[src/rtl/broadcast_voter.sv]
// Registered majority voter across four lockstep broadcast buses, with sticky per-module miscompare faults.
// Latency is 1 cycle and one vote is made per cycle. There are no stalls and no backpressure.
module broadcast_voter #(
  parameter int MISCOMPARE_LIMIT = 3,
  parameter int CNT_W            = 4
) (
  input  logic        CORE_CLK,
  input  logic        RST,
  input  logic [3:0]  MOD_OK_IN,
  input  logic [31:0] MOD_STROBE,
  input  logic [63:0] MOD_ADDRESS,
  input  logic [31:0] MOD_DATA,
  input  logic [3:0]  FAULT_CLEAR,
  output logic [7:0]  VOTE_STROBE,
  output logic [15:0] VOTE_ADDRESS,
  output logic [7:0]  VOTE_DATA,
  output logic        VOTE_VALID,
  output logic [3:0]  MODULE_FAULT,
  output logic        NO_MAJORITY
);

  localparam logic [CNT_W-1:0] LIMIT = CNT_W'(MISCOMPARE_LIMIT);

  logic [3:0][31:0]      bundle;
  logic [3:0]            elig;
  logic [2:0]            elig_cnt;
  logic [3:0][2:0]       agree;
  logic [3:0]            cand;
  logic                  win_vld;
  logic [1:0]            win_idx;
  logic [31:0]           win_bundle;
  logic [3:0][CNT_W-1:0] miss_cnt;
  logic [3:0][CNT_W-1:0] miss_cnt_nxt;
  logic [3:0]            fault_nxt;

  always_comb begin
    for (int i = 0; i < 4; i++) begin
      bundle[i] = {MOD_STROBE[8*i +: 8], MOD_ADDRESS[16*i +: 16], MOD_DATA[8*i +: 8]};
    end
  end

  // Agreement is counted only among eligible modules; a candidate needs a strict majority of E.
  always_comb begin
    elig     = MOD_OK_IN & ~MODULE_FAULT;
    elig_cnt = '0;
    for (int i = 0; i < 4; i++) begin
      elig_cnt = elig_cnt + {2'b00, elig[i]};
    end
    for (int i = 0; i < 4; i++) begin
      agree[i] = '0;
      for (int j = 0; j < 4; j++) begin
        if (elig[j] && (bundle[j] == bundle[i])) agree[i] = agree[i] + 3'd1;
      end
      cand[i] = elig[i] && ({agree[i], 1'b0} > {1'b0, elig_cnt});
    end
  end

  always_comb begin
    win_vld = 1'b0;
    win_idx = 2'd0;
    for (int i = 3; i >= 0; i--) begin
      if (cand[i]) begin
        win_vld = 1'b1;
        win_idx = 2'(i);
      end
    end
    win_bundle = bundle[win_idx];
  end

  // A clear overrides any increment or fault set in the same cycle.
  always_comb begin
    for (int i = 0; i < 4; i++) begin
      miss_cnt_nxt[i] = miss_cnt[i];
      fault_nxt[i]    = MODULE_FAULT[i];
      if (win_vld && elig[i]) begin
        if (bundle[i] == win_bundle) begin
          miss_cnt_nxt[i] = '0;
        end else begin
          if (miss_cnt[i] < LIMIT) miss_cnt_nxt[i] = miss_cnt[i] + CNT_W'(1);
          if (miss_cnt_nxt[i] == LIMIT) fault_nxt[i] = 1'b1;
        end
      end
      if (FAULT_CLEAR[i]) begin
        miss_cnt_nxt[i] = '0;
        fault_nxt[i]    = 1'b0;
      end
    end
  end

  always_ff @(posedge CORE_CLK) begin
    if (RST) begin
      VOTE_STROBE  <= '0;
      VOTE_ADDRESS <= '0;
      VOTE_DATA    <= '0;
      VOTE_VALID   <= 1'b0;
      MODULE_FAULT <= '0;
      NO_MAJORITY  <= 1'b0;
      miss_cnt     <= '0;
    end else begin
      VOTE_STROBE  <= win_vld ? win_bundle[31:24] : 8'hEE;
      VOTE_ADDRESS <= win_vld ? win_bundle[23:8]  : 16'hEEEE;
      VOTE_DATA    <= win_vld ? win_bundle[7:0]   : 8'hEE;
      VOTE_VALID   <= win_vld;
      MODULE_FAULT <= fault_nxt;
      NO_MAJORITY  <= NO_MAJORITY | ~win_vld;
      miss_cnt     <= miss_cnt_nxt;
    end
  end

endmodule

[config.mk]
export PLATFORM = ihp-sg13g2
export DESIGN_NAME = broadcast_voter
export DESIGN_NICKNAME = d
export VERILOG_FILES = /design/src/rtl/broadcast_voter.sv
export SDC_FILE = /design/constraint.sdc
export NUM_CORES = 1
export LEC_CHECK = 0
export BUFFER_PORTS_ARGS = -buffer_cell sg13g2_buf_2
export CORE_MARGIN = 35
export CORE_UTILIZATION = 45
export CTS_BUF_LIST = sg13g2_buf_4
export DETAILED_ROUTE_END_ITERATION = 16
export SETUP_SLACK_MARGIN = 0.4
export SLEW_MARGIN = 30
export SYNTH_ARGS = -nofsm -noshare
export SYNTH_HDL_FRONTEND = slang
export SYNTH_SLANG_ARGS = --single-unit
export TNS_END_PERCENT = 100
[constraint.sdc]
create_clock -name CORE_CLK -period 6.2 [get_ports CORE_CLK]
set_input_delay 0.62 -clock CORE_CLK [delete_from_list [all_inputs] [get_ports CORE_CLK]]
set_output_delay 0.62 -clock CORE_CLK [all_outputs]
set_load 0.005 [all_outputs]
Yosys cells after proc, flatten, opt, wreduce, memory -nomap -nowiden
Cells that the tools add are included.
{"block": "word_totals", "register_bits": 54, "inputBits": 138, "wordCells": 146}
{"block": "op_classes", "n_addsub": 19, "n_lt_le_gt_ge": 9, "n_eq_ne": 20, "mux": 45, "n_bitwise": 8, "reduce_logical": 29}
{"op": "$eq 32x32->1", "count": 16}
{"op": "$bmux 32 s2", "count": 1}
{"op": "$mux 4", "count": 16}
{"op": "$add 3x1->3 const B", "count": 12}
{"op": "$mux 3", "count": 12}
{"op": "$mux 32", "count": 1}
{"op": "$logic_and 1x1->1", "count": 20}
{"op": "$add 4x1->4 const B", "count": 4}
{"op": "$eq 4x2->1 const B", "count": 4}
{"op": "$gt 4x3->1", "count": 4}
{"op": "$lt 4x2->1 const B", "count": 4}
{"op": "$mux 16", "count": 1}
{"op": "$mux 8", "count": 2}
{"op": "$reduce_and 3->1", "count": 4}
{"op": "$reduce_or 2->1", "count": 5}
{"op": "$mux 1", "count": 8}
{"op": "$mux 2", "count": 4}
{"op": "$not 1->1", "count": 5}
{"op": "$and 4x4->4", "count": 1}
{"op": "$not 4->4", "count": 1}
{"op": "$add 2x1->3", "count": 1}
{"op": "$add 3x1->3", "count": 1}
{"op": "$lt 2x3->1 const B", "count": 1}
{"op": "$add 1x1->2", "count": 1}
{"op": "$or 1x1->1", "count": 1}

Depth between registers and ports, before layout
Gate-level depths: netlist of run 1.
{"block": "logic_depth", "word_depth": 23, "mapped_depth": 22}

Least setup slack after synthesis of run 1
Ideal clock, no wire load.
{"block": "synth_path", "path_type": "input to register", "from": "input port MOD_STROBE[3]", "to": "register miss_cnt[8] in the netlist's numbering", "arrival_ns": 3.000, "required_time_ns": 6.073, "setup_slack_ns": 3.072, "path_stages": 21, "path_buffers": 6, "path_cell_list": "buf_16 > xor2_1 > nor4_1 > nand4_1 > buf_4 > nor4_2 > buf_8 > a21oi_1 > a221oi_1 > buf_4 > nor3_2 > buf_8 > nor3_2 > buf_8 > mux2_2 > mux2_2 > xnor2_1 > and4_1 > nand4_1 > nor3_2 > nor4_2"}
{"block": "synth_between", "elab_chain_cells": 19, "elab_cells_between_ends": 59, "cone_classes": "add/sub (11); order compare (4); eq/ne (7); mux (26); reduce/logical (11)"}
{"element": "from (decl)", "line_no": "10", "rtl": "input logic [31:0] MOD_STROBE,"}
{"element": "$eq 32x32->1", "line_no": "52", "rtl": "if (elig[j] && (bundle[j] == bundle[i])) agree[i] = agree[i] + 3'd1;"}
{"element": "$logic_and 1x1->1", "line_no": "52"}
{"element": "$mux 1", "line_no": "52"}
{"element": "$add 3x1->3", "line_no": "52"}
{"element": "$mux 3", "line_no": "52"}
{"element": "$add 3x1->3", "line_no": "52"}
{"element": "$mux 3", "line_no": "52"}
{"element": "$add 3x1->3", "line_no": "52"}
{"element": "$mux 3", "line_no": "52"}
{"element": "$gt 4x3->1", "line_no": "54", "rtl": "cand[i] = elig[i] && ({agree[i], 1'b0} > {1'b0, elig_cnt});"}
{"element": "$logic_and 1x1->1", "line_no": "54"}
{"element": "$mux 2 (4 in a row)", "line_no": "62", "rtl": "if (cand[i]) begin"}
{"element": "$bmux 32 s2", "line_no": "67", "rtl": "win_bundle = bundle[win_idx];"}
{"element": "$mux 32 (not written as such)", "line_no": "67"}
{"element": "$eq 32x32->1", "line_no": "76", "rtl": "if (bundle[i] == win_bundle) begin"}
{"element": "$mux 4", "line_no": "76"}
{"element": "to (signal assigned)", "line_no": "106", "rtl": "miss_cnt <= miss_cnt_nxt;"}
{"element": "to (decl)", "line_no": "32", "rtl": "logic [3:0][CNT_W-1:0] miss_cnt;"}
Several ways; a longest one is shown, not always the timed one. The select of a mux whose other input is x is not followed.
A chain may end at the register's enable or synchronous reset.

Worst setup path in the final report of run 1
{"block": "layout_path", "from": "input port MOD_DATA[2]", "to": "register miss_cnt[9] in the netlist's numbering"}
{"block": "layout_between", "elab_chain_cells": 19, "elab_cells_between_ends": 59, "cone_classes": "add/sub (11); order compare (4); eq/ne (7); mux (26); reduce/logical (11)"}
{"element": "from (decl)", "line_no": "12", "rtl": "input logic [31:0] MOD_DATA,"}
{"element": "$eq 32x32->1", "line_no": "52"}
{"element": "$logic_and 1x1->1", "line_no": "52"}
{"element": "$mux 1", "line_no": "52"}
{"element": "$add 3x1->3", "line_no": "52"}
{"element": "$mux 3", "line_no": "52"}
{"element": "$add 3x1->3", "line_no": "52"}
{"element": "$mux 3", "line_no": "52"}
{"element": "$add 3x1->3", "line_no": "52"}
{"element": "$mux 3", "line_no": "52"}
{"element": "$gt 4x3->1", "line_no": "54"}
{"element": "$logic_and 1x1->1", "line_no": "54"}
{"element": "$mux 2 (4 in a row)", "line_no": "62"}
{"element": "$bmux 32 s2", "line_no": "67"}
{"element": "$mux 32 (not written as such)", "line_no": "67"}
{"element": "$eq 32x32->1", "line_no": "76"}
{"element": "$mux 4", "line_no": "76"}
Several ways; a longest one is shown, not always the timed one. The select of a mux whose other input is x is not followed.

==> metrics.md, run 1 <==
| Metric | Value |
|---|---|
| Reg2reg setup slack | 2010 ps |
| Vias in the first global route | 12691 |
| Post-synthesis compound-gate area fraction | between 10% and 20% |
| Hold Crit Class | reg2reg |
| Worst hold stages | 1 |
| Buf/Inv on CP | 3 |
| Avg Synthesized Cell Area | between 10 and 15 sq um |
| Total Nets Final | 1804 |
| Cell Chain, Critical Path | buf_2 > buf_1 > xor2_1 > nor4_1 > nand4_1 > nor2_1 > a221oi_1 > a221oi_1 > nor3_2 > nor3_2 > buf_1 > mux2_1 > mux2_2 > xnor2_1 > and4_1 > nand4_1 > nor3_2 > nor4_2 |
| Tap Cells | 0 |
| GRT Overall Usage | 12.77% |
| Die H | 282.9 microns |
| Kind of critical path | in2reg |
| Crit. Startpoint | MOD_DATA[2] |
| Maximum vdd drop | around 0.96 mV |
| Post-synth top area share | 12.97% |
| Leakage power | 1.611 uW |
| Post-Syn Area | 20390 sq um |
| # resized after CTS | 0 |
| Internal power | 734.0 uW |
| CP dominant cell by count | nor3_2 |
| Largest net degree at the start of global routing | 9 |
| Yosys top cell by area | dfrbpq_1 |
| Count of final setup violators | 0 |
| Max incr delay on CP | 660 ps |
| Fmax | 202.8 MHz |
| Worst Slack Setup Final | 1268 ps |
| Metal2 WL | 26580 microns |
| Xor/xnor share of the synthesized area | 14.88% |
| Synthesis-stage register bit count | between 50 and 60 |
| Initial antenna violation count | 0 |
| P_sw | between 400 and 500 uW |
| Final WL | 81790 microns |
| Via count | 13616 |
| R2r startpoint | MODULE_FAULT[2] |
| Critical hold path startpoint | miss_cnt[10] |
| Sw frac | 38.28% |
| Initial DRC Count | 2166 |
| CTS tree | built |
| Final Skew | 6.408 ps |
| Initial core utilization | 46.13% |
| DR pass1 iterations | 5 |
| RR Endpoint | miss_cnt[9] |
| CP Max Fanout | 8 |
| Metal4 WL post-DR | 14470 microns |
| Crit path max-delay cell type | a221oi_1 |
| Hold EP | miss_cnt[10] |
| Post-DRT Antenna Nets | 0 |
| CTS buffer count | 9 |
| Accumulated negative setup slack | 0 ps |
| Worst slew margin | 69.90% |
| Count of pins over their slew limit | 0 |
| Routed length per instance | 49.09 microns |
| Seq/Total Area, Yosys | 12.97% |
| CORE AREA | ~44000 sq um |
| Post-synth cell types | 40 |
| H-Tree Depth | 3 |
| Slew at the pin closest to its max-slew limit | 754.7 ps |
| Metal3 WL | 37530 microns |
| First-pass GRT wire length | 110500 microns |
| WP data required | 6320 ps |
| Unrepaired setup endpoints after global routing | no |
| Post-layout min period | 4932 ps |
| Top Metal Used | Metal5 |
| Clock Power Share | 10.7% |
| Commonest non-fill, non-tap cell in the layout | buf_2 |
| Data arrival, critical path | 5050 ps |
| Die width | roughly 280 microns |
| Clock Tree Buf Depth | 2 |
| DRC | 0 |
| Ys flop type | dfrbpq_1 |
| GP Congestion | 0.7941 |
| Dpl ws | 1282 ps |
| Avg Vias per Cell | 8.173 |
| Hold_buf cts | 0 |
| Root Buffer | buf_4 |
| Die area | approximately 80000 sq um |
| Post-route cell area | 19130 sq um |
| Tcrit/Tclk final | 79.54% |
| Maxcap violations | 0 |
| CP delay by family, top | simple AND/OR/NAND/NOR gates |
| Sequential cell fraction of total power | between 40% and 50% |
| I/O pins | 176 |
| Top post-synthesis cells by area | dfrbpq_1, xor2_1, buf_8 |
| Power Density | between 60 and 70 nW/um^2 |
| Share of layout cells above drive strength 1 | 14.77% |
| Mux cell area share after synthesis | 1.539% |
| Crit path capture type | flip-flop |
| Pins over their fanout limit | 0 |
| Worst-skew pair later-pin latency | 240 ps |
| Commonest cells after routing, fill and taps aside | buf_2, xor2_1, nor2_1 |
| Final total power | 1192 uW |
| Worst r2r path cells | 15 |
| Synthesis-to-layout area growth | -6.219% |
| Postcts setup bufs | 0 |
| Crit start category | input port |
| Hold Vio Cnt, Final | 0 |
| YS warnings | 1 |
| Clock Sink Count | 54 |
| FP Rows | 55 |
| Post-DP Area | 18980 sq um |
| Grt total ovfl | 0 |
| Combinational family with the most area after synthesis | simple AND/OR/NAND/NOR gates |
| Mapped Cells | 1564 |
| Status | finished, final reports clean |
| I/O Buffers | between 150 and 200 |
| Clock-pin transition on the worst setup and hold timing paths | 50 ps |
| Post-DP HPWL | 67640 microns |
| Simple-Gate Fraction of Synth Area | between 20 and 30% |
| Diode count | 0 |
| Combinational Power Share | 47.8% |
[power by group through the flow]
stage / clock network (uW) / logic [uW] / registers [uW]
after floorplan: 0 / 422 / 502
after global placement: 0 / 541 / 501
after detailed placement: 0 / 539 / 501
after CTS: 133 / 541 / 495
after global routing: 143 / 591 / 495
final: 127 / 570 / 495
[kinds of logic after synthesis]
kind of cell,Yosys count
AND/OR/NAND/NOR,573
AO/OA/AOI/OAI,365
buffers and inverters,345
XOR/XNOR,209
flip-flops,54
multiplexers,17
other,1
[per-layer routing]
metal | up-vias | global-route usage, %
Metal4 | 350 | 4.199
Metal2 | 6047 | 24.35
Metal5 | - | 0.5834
Metal1 | 5614 | -
Metal3 | 1605 | 22.40
[stage by stage]
step / instances / util, % / hold slack [ps]
3_5_place_dp: 1655 / 42.94 / 266.5
5_1_grt: 1666 / 43.26 / 295.3
2_1_floorplan: 1617 / - / 255.1
3_3_place_gp: 1655 / 42.94 / 266.0
4_1_cts: 1666 / 43.26 / 282.5
6_report: 1666 / 43.26 / 282.0
[Yosys cell counts, drive strengths merged, types with 39 or more instances]
library cell / instances
inv: 114
xor2: 145
dfrbpq: 54
nand3: 39
a221oi: 52
buf: 231
a22oi: 90
nor4: 82
a21oi: 100
xnor2: 64
nand4: 60
nor2: 123
o21ai: 94
nand2: 72
[worst register-to-register path, stage delays in order, from the launching register on]
cell and delay, ps:
dfrbpq_1 210, nor2b_1 350, nand2_1 160, nor4_1 230, a21oi_1 120, a221oi_1 630
nor3_2 400, nor3_2 360, buf_1 280, mux2_1 260, mux2_2 180, xnor2_1 150
and4_1 200, nand4_1 290, nor3_2 190, nor4_2 80
[flip-flops by register name, summed over array words and instances (netlist names)]
name and cells:
VOTE_DATA 8, VOTE_VALID 1, VOTE_STROBE 8, miss_cnt 16, NO_MAJORITY 1, VOTE_ADDRESS 16, MODULE_FAULT 4
[worst max path at each step]
stage              endpoint  cells after the start
2_1_floorplan   miss_cnt[8]                     21
3_3_place_gp   miss_cnt[12]                     18
3_5_place_dp   miss_cnt[12]                     18
4_1_cts        miss_cnt[12]                     18
5_1_grt         miss_cnt[9]                     18
6_report        miss_cnt[9]                     18
[final cells by class]
class,count,area (sq um)
fillers,2936,25080
multi-input cells,1164,13060
flip-flops and latches,54,2645
repair buffers,269,2270
inverters,114,620.5
tie cells,54,391.9
clock buffers,9,130.6
clock inverters,2,10.89
Power figures use the tool's default switching activity.
==> run 2: changes to the inputs <==
Settings changed: PLACE_DENSITY set to 0.66.
Clock period 6.2 ns to 4.32 ns, I/O delays scaled along.
==> run 2 against run 1 <==
Total power grew 46%. Setup slack got worse by 910 ps. Combinational power up 48%. Utilization rose by 1.5 points. Largest power group unchanged.
==> metrics.md, run 2 (synthesis gave the netlist of run 1 again) <==
| Metric | Value |
|---|---|
| Status | finished, final reports clean |
| Final core utilization | 44.73% |
| Post-DP HPWL | 68240 microns |
| Post-layout min period | between 3000 and 4000 ps |
| Routed length per instance | 47.20 microns |
| Pins over their fanout limit | 0 |
| Hold_buf cts | 0 |
| CP Max Fanout | 7 |
| Crit path capture type | flip-flop |
| DRC | 0 |
| CTS tree | built |
| Max incr delay on CP | 470 ps |
| Unrepaired setup endpoints after global routing | yes |
| Largest regs | VOTE_ADDRESS (16), miss_cnt (16) |
| Commonest non-fill, non-tap cell in the layout | buf_2 |
| Die area | 80020 sq um |
| Kind of critical path | in2reg |
| GP Congestion | between 0.7 and 0.8 |
| H-Tree Depth | 3 |
| Tcrit/Tclk final | about 92% |
| Post-DRT Antenna Nets | 0 |
| Crit start category | input port |
| Crit path max-delay cell type | a21oi_1 |
| Avg Vias per Cell | 7.973 |
| Worst slew margin | roughly 78% |
| Post-route cell area | 19770 sq um |
| Commonest cells after routing, fill and taps aside | buf_2, xor2_1, buf_1 |
| CTS buffer count | 9 |
| Share of layout cells above drive strength 1 | 16.25% |
| I/O pins | around 180 |
| Tap Cells | 0 |
| Hold Vio Cnt, Final | 0 |
| Clock Tree Buf Depth | 2 |
| Clock Sink Count | 54 |
| Maximum vdd drop | 1.766 mV |
| Count of final setup violators | 0 |
| DR pass1 iterations | 5 |
| Final WL | 81890 microns |
| Non-filler instance count after layout | about 1700 |
| Clock-pin transition on the worst setup and hold timing paths | 50 ps |
| CP dominant cell by count | nand4_1 |
| Worst-skew pair later-pin latency | 240 ps |
| Count of pins over their slew limit | 0 |
| Die H | about 280 microns |
| Initial antenna violation count | 0 |
| Leakage power | approximately 1.6 uW |
| Via count | 13834 |
| Final Skew | 8.226 ps |
| Initial core utilization | approximately 46% |
| GRT Overall Usage | 12.77% |
| Accumulated negative setup slack | 0 ps |
| Synthesis-to-layout area growth | -3.043% |
| Root Buffer | buf_4 |
| Diode count | 0 |
| First-pass GRT wire length | 110800 microns |
| FP Rows | 55 |
| Initial DRC Count | 1892 |
| Power Density | 87.96 nW/um^2 |
| Hold Crit Class | reg2reg |
| Slew at the pin closest to its max-slew limit | 560.3 ps |
| Data arrival, critical path | 4090 ps |
| Fmax | 252.2 MHz |
| I/O Buffers | 175 |
| Largest net degree at the start of global routing | 9 |
| Grt total ovfl | 0 |
| CORE AREA | 44210 sq um |
| Vias in the first global route | 13043 |
| Maxcap violations | 0 |
| Placed insts | between 1500 and 2000 |
| Reg2reg setup slack | 640 ps |
| Die width | 282.9 microns |
| Total Nets Final | approximately 1900 |
| WP data required | around 4400 ps |
| Post-DP Area | approximately 19000 sq um |
| Cell Chain, Critical Path | buf_2 > xnor2_1 > nand4_1 > nor4_2 > and2_1 > xnor2_1 > a21o_1 > a21oi_1 > buf_2 > nand3_1 > a21o_1 > a22oi_1 > nand4_1 > a221oi_1 > nand4_1 > buf_1 > nor3_2 > nor4_2 |
[run 2: changes by cell type in the layout (fill, tap and decap cells not counted)]
cell	before	now
buf_1	94	131
buf_2	175	202
buf_8	0	3
nor4_1	55	52
nor4_2	27	30
buf_4	9	11
a21o_1	28	27
a21o_2	1	2
[run 2: path summary, 6_finish.rpt]
kind,startpoint,endpoint,cells after the start
max reg2reg,MODULE_FAULT[2],miss_cnt[9],17
min,miss_cnt[15],miss_cnt[15],1
min reg2reg,miss_cnt[15],miss_cnt[15],1
max,MOD_ADDRESS[53],miss_cnt[9],18
[run 2: area by class of cell]
| class | instances | area [sq um] |
|---|---|---|
| sequential | 54 | 2645 |
| multi-input combinational | 1164 | 13090 |
| tie | 54 | 391.9 |
| clock inverter | 2 | 10.89 |
| inverter | 114 | 620.5 |
| fill | 2912 | 24430 |
| timing repair buffer | 338 | 2883 |
| clock buffer | 9 | 130.6 |
[run 2: report_power, final]
part	internal, uW	switching (uW)
Sequential	705	5.11
Combinational	287	555
Clock	78.3	106
[run 2: repair_timing]
item                                    in CTS  in global routing
endpoints found under the setup margin       0                  9
endpoints found under the hold margin        0                  0
resized for setup                            0                  9
setup buffers                                0                 13
[run 2: critical path: cells and delay by family]
family / cells / cell delay, ps
AND/OR/NAND/NOR: 8 / 1590
buffers and inverters: 3 / 540
XOR/XNOR: 2 / 310
AO/OA/AOI/OAI: 5 / 1190
[run 2: per-stage QoR]
step	total power [uW]	hold slack, ps	worst slack (ps)
after CTS	1703	282.0	421.3
after floorplan	1326	255.1	1380
after detailed placement	1515	265.2	149.3
final	1739	278.8	354.4
after global routing	1798	288.2	342.8
after global placement	1513	264.8	287.7
[run 2: metal layers]
layer / wire [microns] / track usage, %
Metal5: 3353 / 1.018
Metal3: 36980 / 21.70
Metal2: 26640 / 24.47
Metal4: 14920 / 4.425
==> run 3: changes to the inputs <==
Settings changed: CELL_PAD_IN_SITES_DETAIL_PLACEMENT set to 1, CELL_PAD_IN_SITES_GLOBAL_PLACEMENT set to 2, CORE_ASPECT_RATIO set to 0.7, CORE_UTILIZATION 45 to 35, PLACE_DENSITY 0.66 to unset, PLACE_DENSITY_LB_ADDON set to 0.1.
==> run 3 against run 2 <==
Clock power hardly changed. Sequential power hardly changed. Combinational power is 17% higher. Flip-flop and latch count stayed put. Register-to-register slack better by 90 ps. Fmax is 1.2% higher. Non-clock buffer count is 133 higher. Die area is 22% higher. Utilization is 7.3 points lower. First-iteration DRC count is 14% lower. Critical path type unchanged. Largest cell class unchanged. Highest routed layer unchanged.
==> metrics.md, run 3 (synthesis gave the netlist of run 1 again) <==
| Metric | Value |
|---|---|
| Status | finished, final reports clean |
| Pins over their fanout limit | 0 |
| WP data required | 4440 ps |
| H-Tree Depth | 3 |
| Final WL | 107500 microns |
| CP delay by family, top | simple AND/OR/NAND/NOR gates |
| Maxcap violations | 0 |
| FP Rows | 52 |
| Avg Vias per Cell | 7.596 |
| Die area | just under 100000 sq um |
| P_sw | 769.6 uW |
| DRC | 0 |
| Max incr delay on CP | 300 ps |
| First-pass GRT wire length | 139900 microns |
| Buf/Inv on CP | 6 |
| R2r startpoint | MODULE_FAULT[0] |
| Post-layout min period | 3920 ps |
| GP Congestion | 0.7032 |
| CTS buffer count | 9 |
| Initial DRC Count | 1623 |
| Final total power | 1883 uW |
| Leakage power | 2.124 uW |
| I/O Buffers | around 180 |
| Count of pins over their slew limit | 0 |
| Clock-pin transition on the worst setup and hold timing paths | 60 ps |
| Fmax | 255.1 MHz |
| CP Max Fanout | 8 |
| Grt total ovfl | 0 |
| Final Skew | between 10 and 15 ps |
| Root Buffer | buf_4 |
| Share of layout cells above drive strength 1 | between 15 and 20% |
| Tap Cells | 0 |
| Post-DRT Antenna Nets | 0 |
| Commonest non-fill, non-tap cell in the layout | buf_2 |
| Via count | roughly 14000 |
| Worst-skew pair later-pin latency | 240 ps |
| Hold_buf cts | 0 |
| Clock Tree Buf Depth | 2 |
| Routed length per instance | 57.55 microns |
| Unrepaired setup endpoints after global routing | yes |
| Critical hold path startpoint | miss_cnt[15] |
| Final core utilization | 37.41% |
| Largest net degree at the start of global routing | 9 |
| Largest regs | VOTE_ADDRESS (16), miss_cnt (16) |
| Slew at the pin closest to its max-slew limit | 425.7 ps |
| Hold Crit Class | reg2reg |
| DR pass1 iterations | 5 |
| Worst r2r path cells | 19 |
| Hold EP | miss_cnt[15] |
| Commonest cells after routing, fill and taps aside | buf_2, buf_1, xor2_1 |
| Tcrit/Tclk final | 90.75% |
| Cell Chain, Critical Path | buf_2 > xor2_1 > nor4_1 > nand4_1 > buf_1 > nor3_2 > xnor2_1 > a221oi_1 > buf_2 > a21oi_2 > buf_8 > nor3_2 > buf_8 > mux2_2 > xor2_1 > o21ai_1 > nand4_1 > nor4_2 > buf_2 > a21o_2 > nor2_1 |
| Filler cell count | 4397 |
| Post-DP HPWL | 91510 microns |
| Worst slew margin | 83.02% |
| Sw frac | 40.87% |
| CTS tree | built |
| Vias in the first global route | 14108 |
| Worst hold stages | 1 |
| Data arrival, critical path | just over 4000 ps |
| Initial antenna violation count | 0 |
| Die H | 272.0 microns |
| CP dominant cell by count | buf_2 |
| Crit start category | input port |
| Initial core utilization | between 30% and 40% |
| Reg2reg setup slack | 730 ps |
| Crit path capture type | flip-flop |
| Synthesis-to-layout area growth | 3.835% |
| Crit path max-delay cell type | nor4_1 |
| Hold Vio Cnt, Final | 0 |
| Power Density | 88.92 nW/um^2 |
| Sequential cell fraction of total power | 37.7% |
| Die width | approximately 360 microns |
| Count of final setup violators | 0 |
| Kind of critical path | in2reg |
| Diode count | 0 |
| Total Nets Final | 2006 |
| GRT Overall Usage | 13.89% |
| CORE AREA | between 50000 and 60000 sq um |
| RR Endpoint | miss_cnt[13] |
| Maximum vdd drop | 1.745 mV |
| Combinational Power Share | around 52% |
| Clock Power Share | 10.0% |
| I/O pins | 176 |
| Internal power | 1111 uW |
| Clock Sink Count | 54 |
[run 3: cell count changes in the layout (fill, tap and decap cells not counted), moves of 8 or more]
cell	before	now
nor4_2	30	38
buf_2	202	225
buf_4	11	23
buf_1	131	218
nor4_1	52	44
buf_8	3	13
[run 3: worst max-delay path by stage]
stage / startpoint / to / cells after the start
after global routing: MOD_DATA[4] / MODULE_FAULT[1] / 21
after global placement: MOD_STROBE[8] / MODULE_FAULT[1] / 22
after detailed placement: MOD_STROBE[8] / MODULE_FAULT[1] / 22
after floorplan: MOD_STROBE[3] / miss_cnt[8] / 21
after CTS: MOD_ADDRESS[11] / MODULE_FAULT[1] / 23
final: MOD_DATA[7] / miss_cnt[13] / 21
[run 3: cell type report]
| type | count | area (sq um) | area share, % |
|---|---|---|---|
| Inverter | 114 | 620.5 | 2.930 |
| Tie cell | 54 | 391.9 | 1.851 |
| Timing Repair Buffer | 471 | 4179 | 19.73 |
| Multi-Input combinational cell | 1164 | 13200 | 62.33 |
| Clock buffer | 9 | 130.6 | 0.6169 |
| Sequential cell | 54 | 2645 | 12.49 |
| Clock inverter | 2 | 10.89 | 0.05141 |
[run 3: metal layers]
metal   wire (microns)  vias up  global-route usage [%]
Metal1               -     6013                       -
Metal2           39780     6832                   26.43
Metal3           53020     1109                   25.64
Metal4            8489      236                  0.9287
Metal5            6216        -                   2.351
[run 3: power by group through the flow]
| stage | combinational [uW] | sequential (uW) | clock (uW) |
|---|---|---|---|
| floorplan | 606 | 720 | 0 |
| global placement | 923 | 720 | 0 |
| detailed placement | 918 | 720 | 0 |
| CTS | 922 | 710 | 197 |
| global route | 1010 | 711 | 214 |
| finish | 984 | 710 | 189 |
[run 3: timing repair]
item	CTS	global route
cloned	0	0
resized for setup	2	42
pin swaps	6	35
setup buffers	7	34
endpoints found under the hold margin	0	0
setup endpoints to repair	8	8
[run 3: metrics by stage]
stage	setup TNS (ps)	std cells	hold WS (ps)	setup WS [ps]	area, sq um
floorplan	0	1617	255.1	1380	20780
global placement	-553.7	1814	263.9	-97.68	20440
detailed placement	-261.0	1816	267.4	-83.51	20450
CTS	0	1834	282.6	393.1	20660
global route	0	1868	293.1	366.4	21180
finish	0	1868	280.7	399.7	21180
[run 3: worst reg2reg max path: stages, from the launching register on]
cell      delay [ps]
dfrbpq_1         310
nor2b_1          250
nand2_1          160
nor2_1           270
nor4_2           100
nor4_2           160
o21ai_1          130
buf_2            110
buf_2            140
buf_1            110
nor3_2           210
buf_8            150
mux2_2           230
xor2_1           190
o21ai_1          300
nand4_1          190
nor4_2           170
buf_2            140
a21o_2           120
nor2_1            40
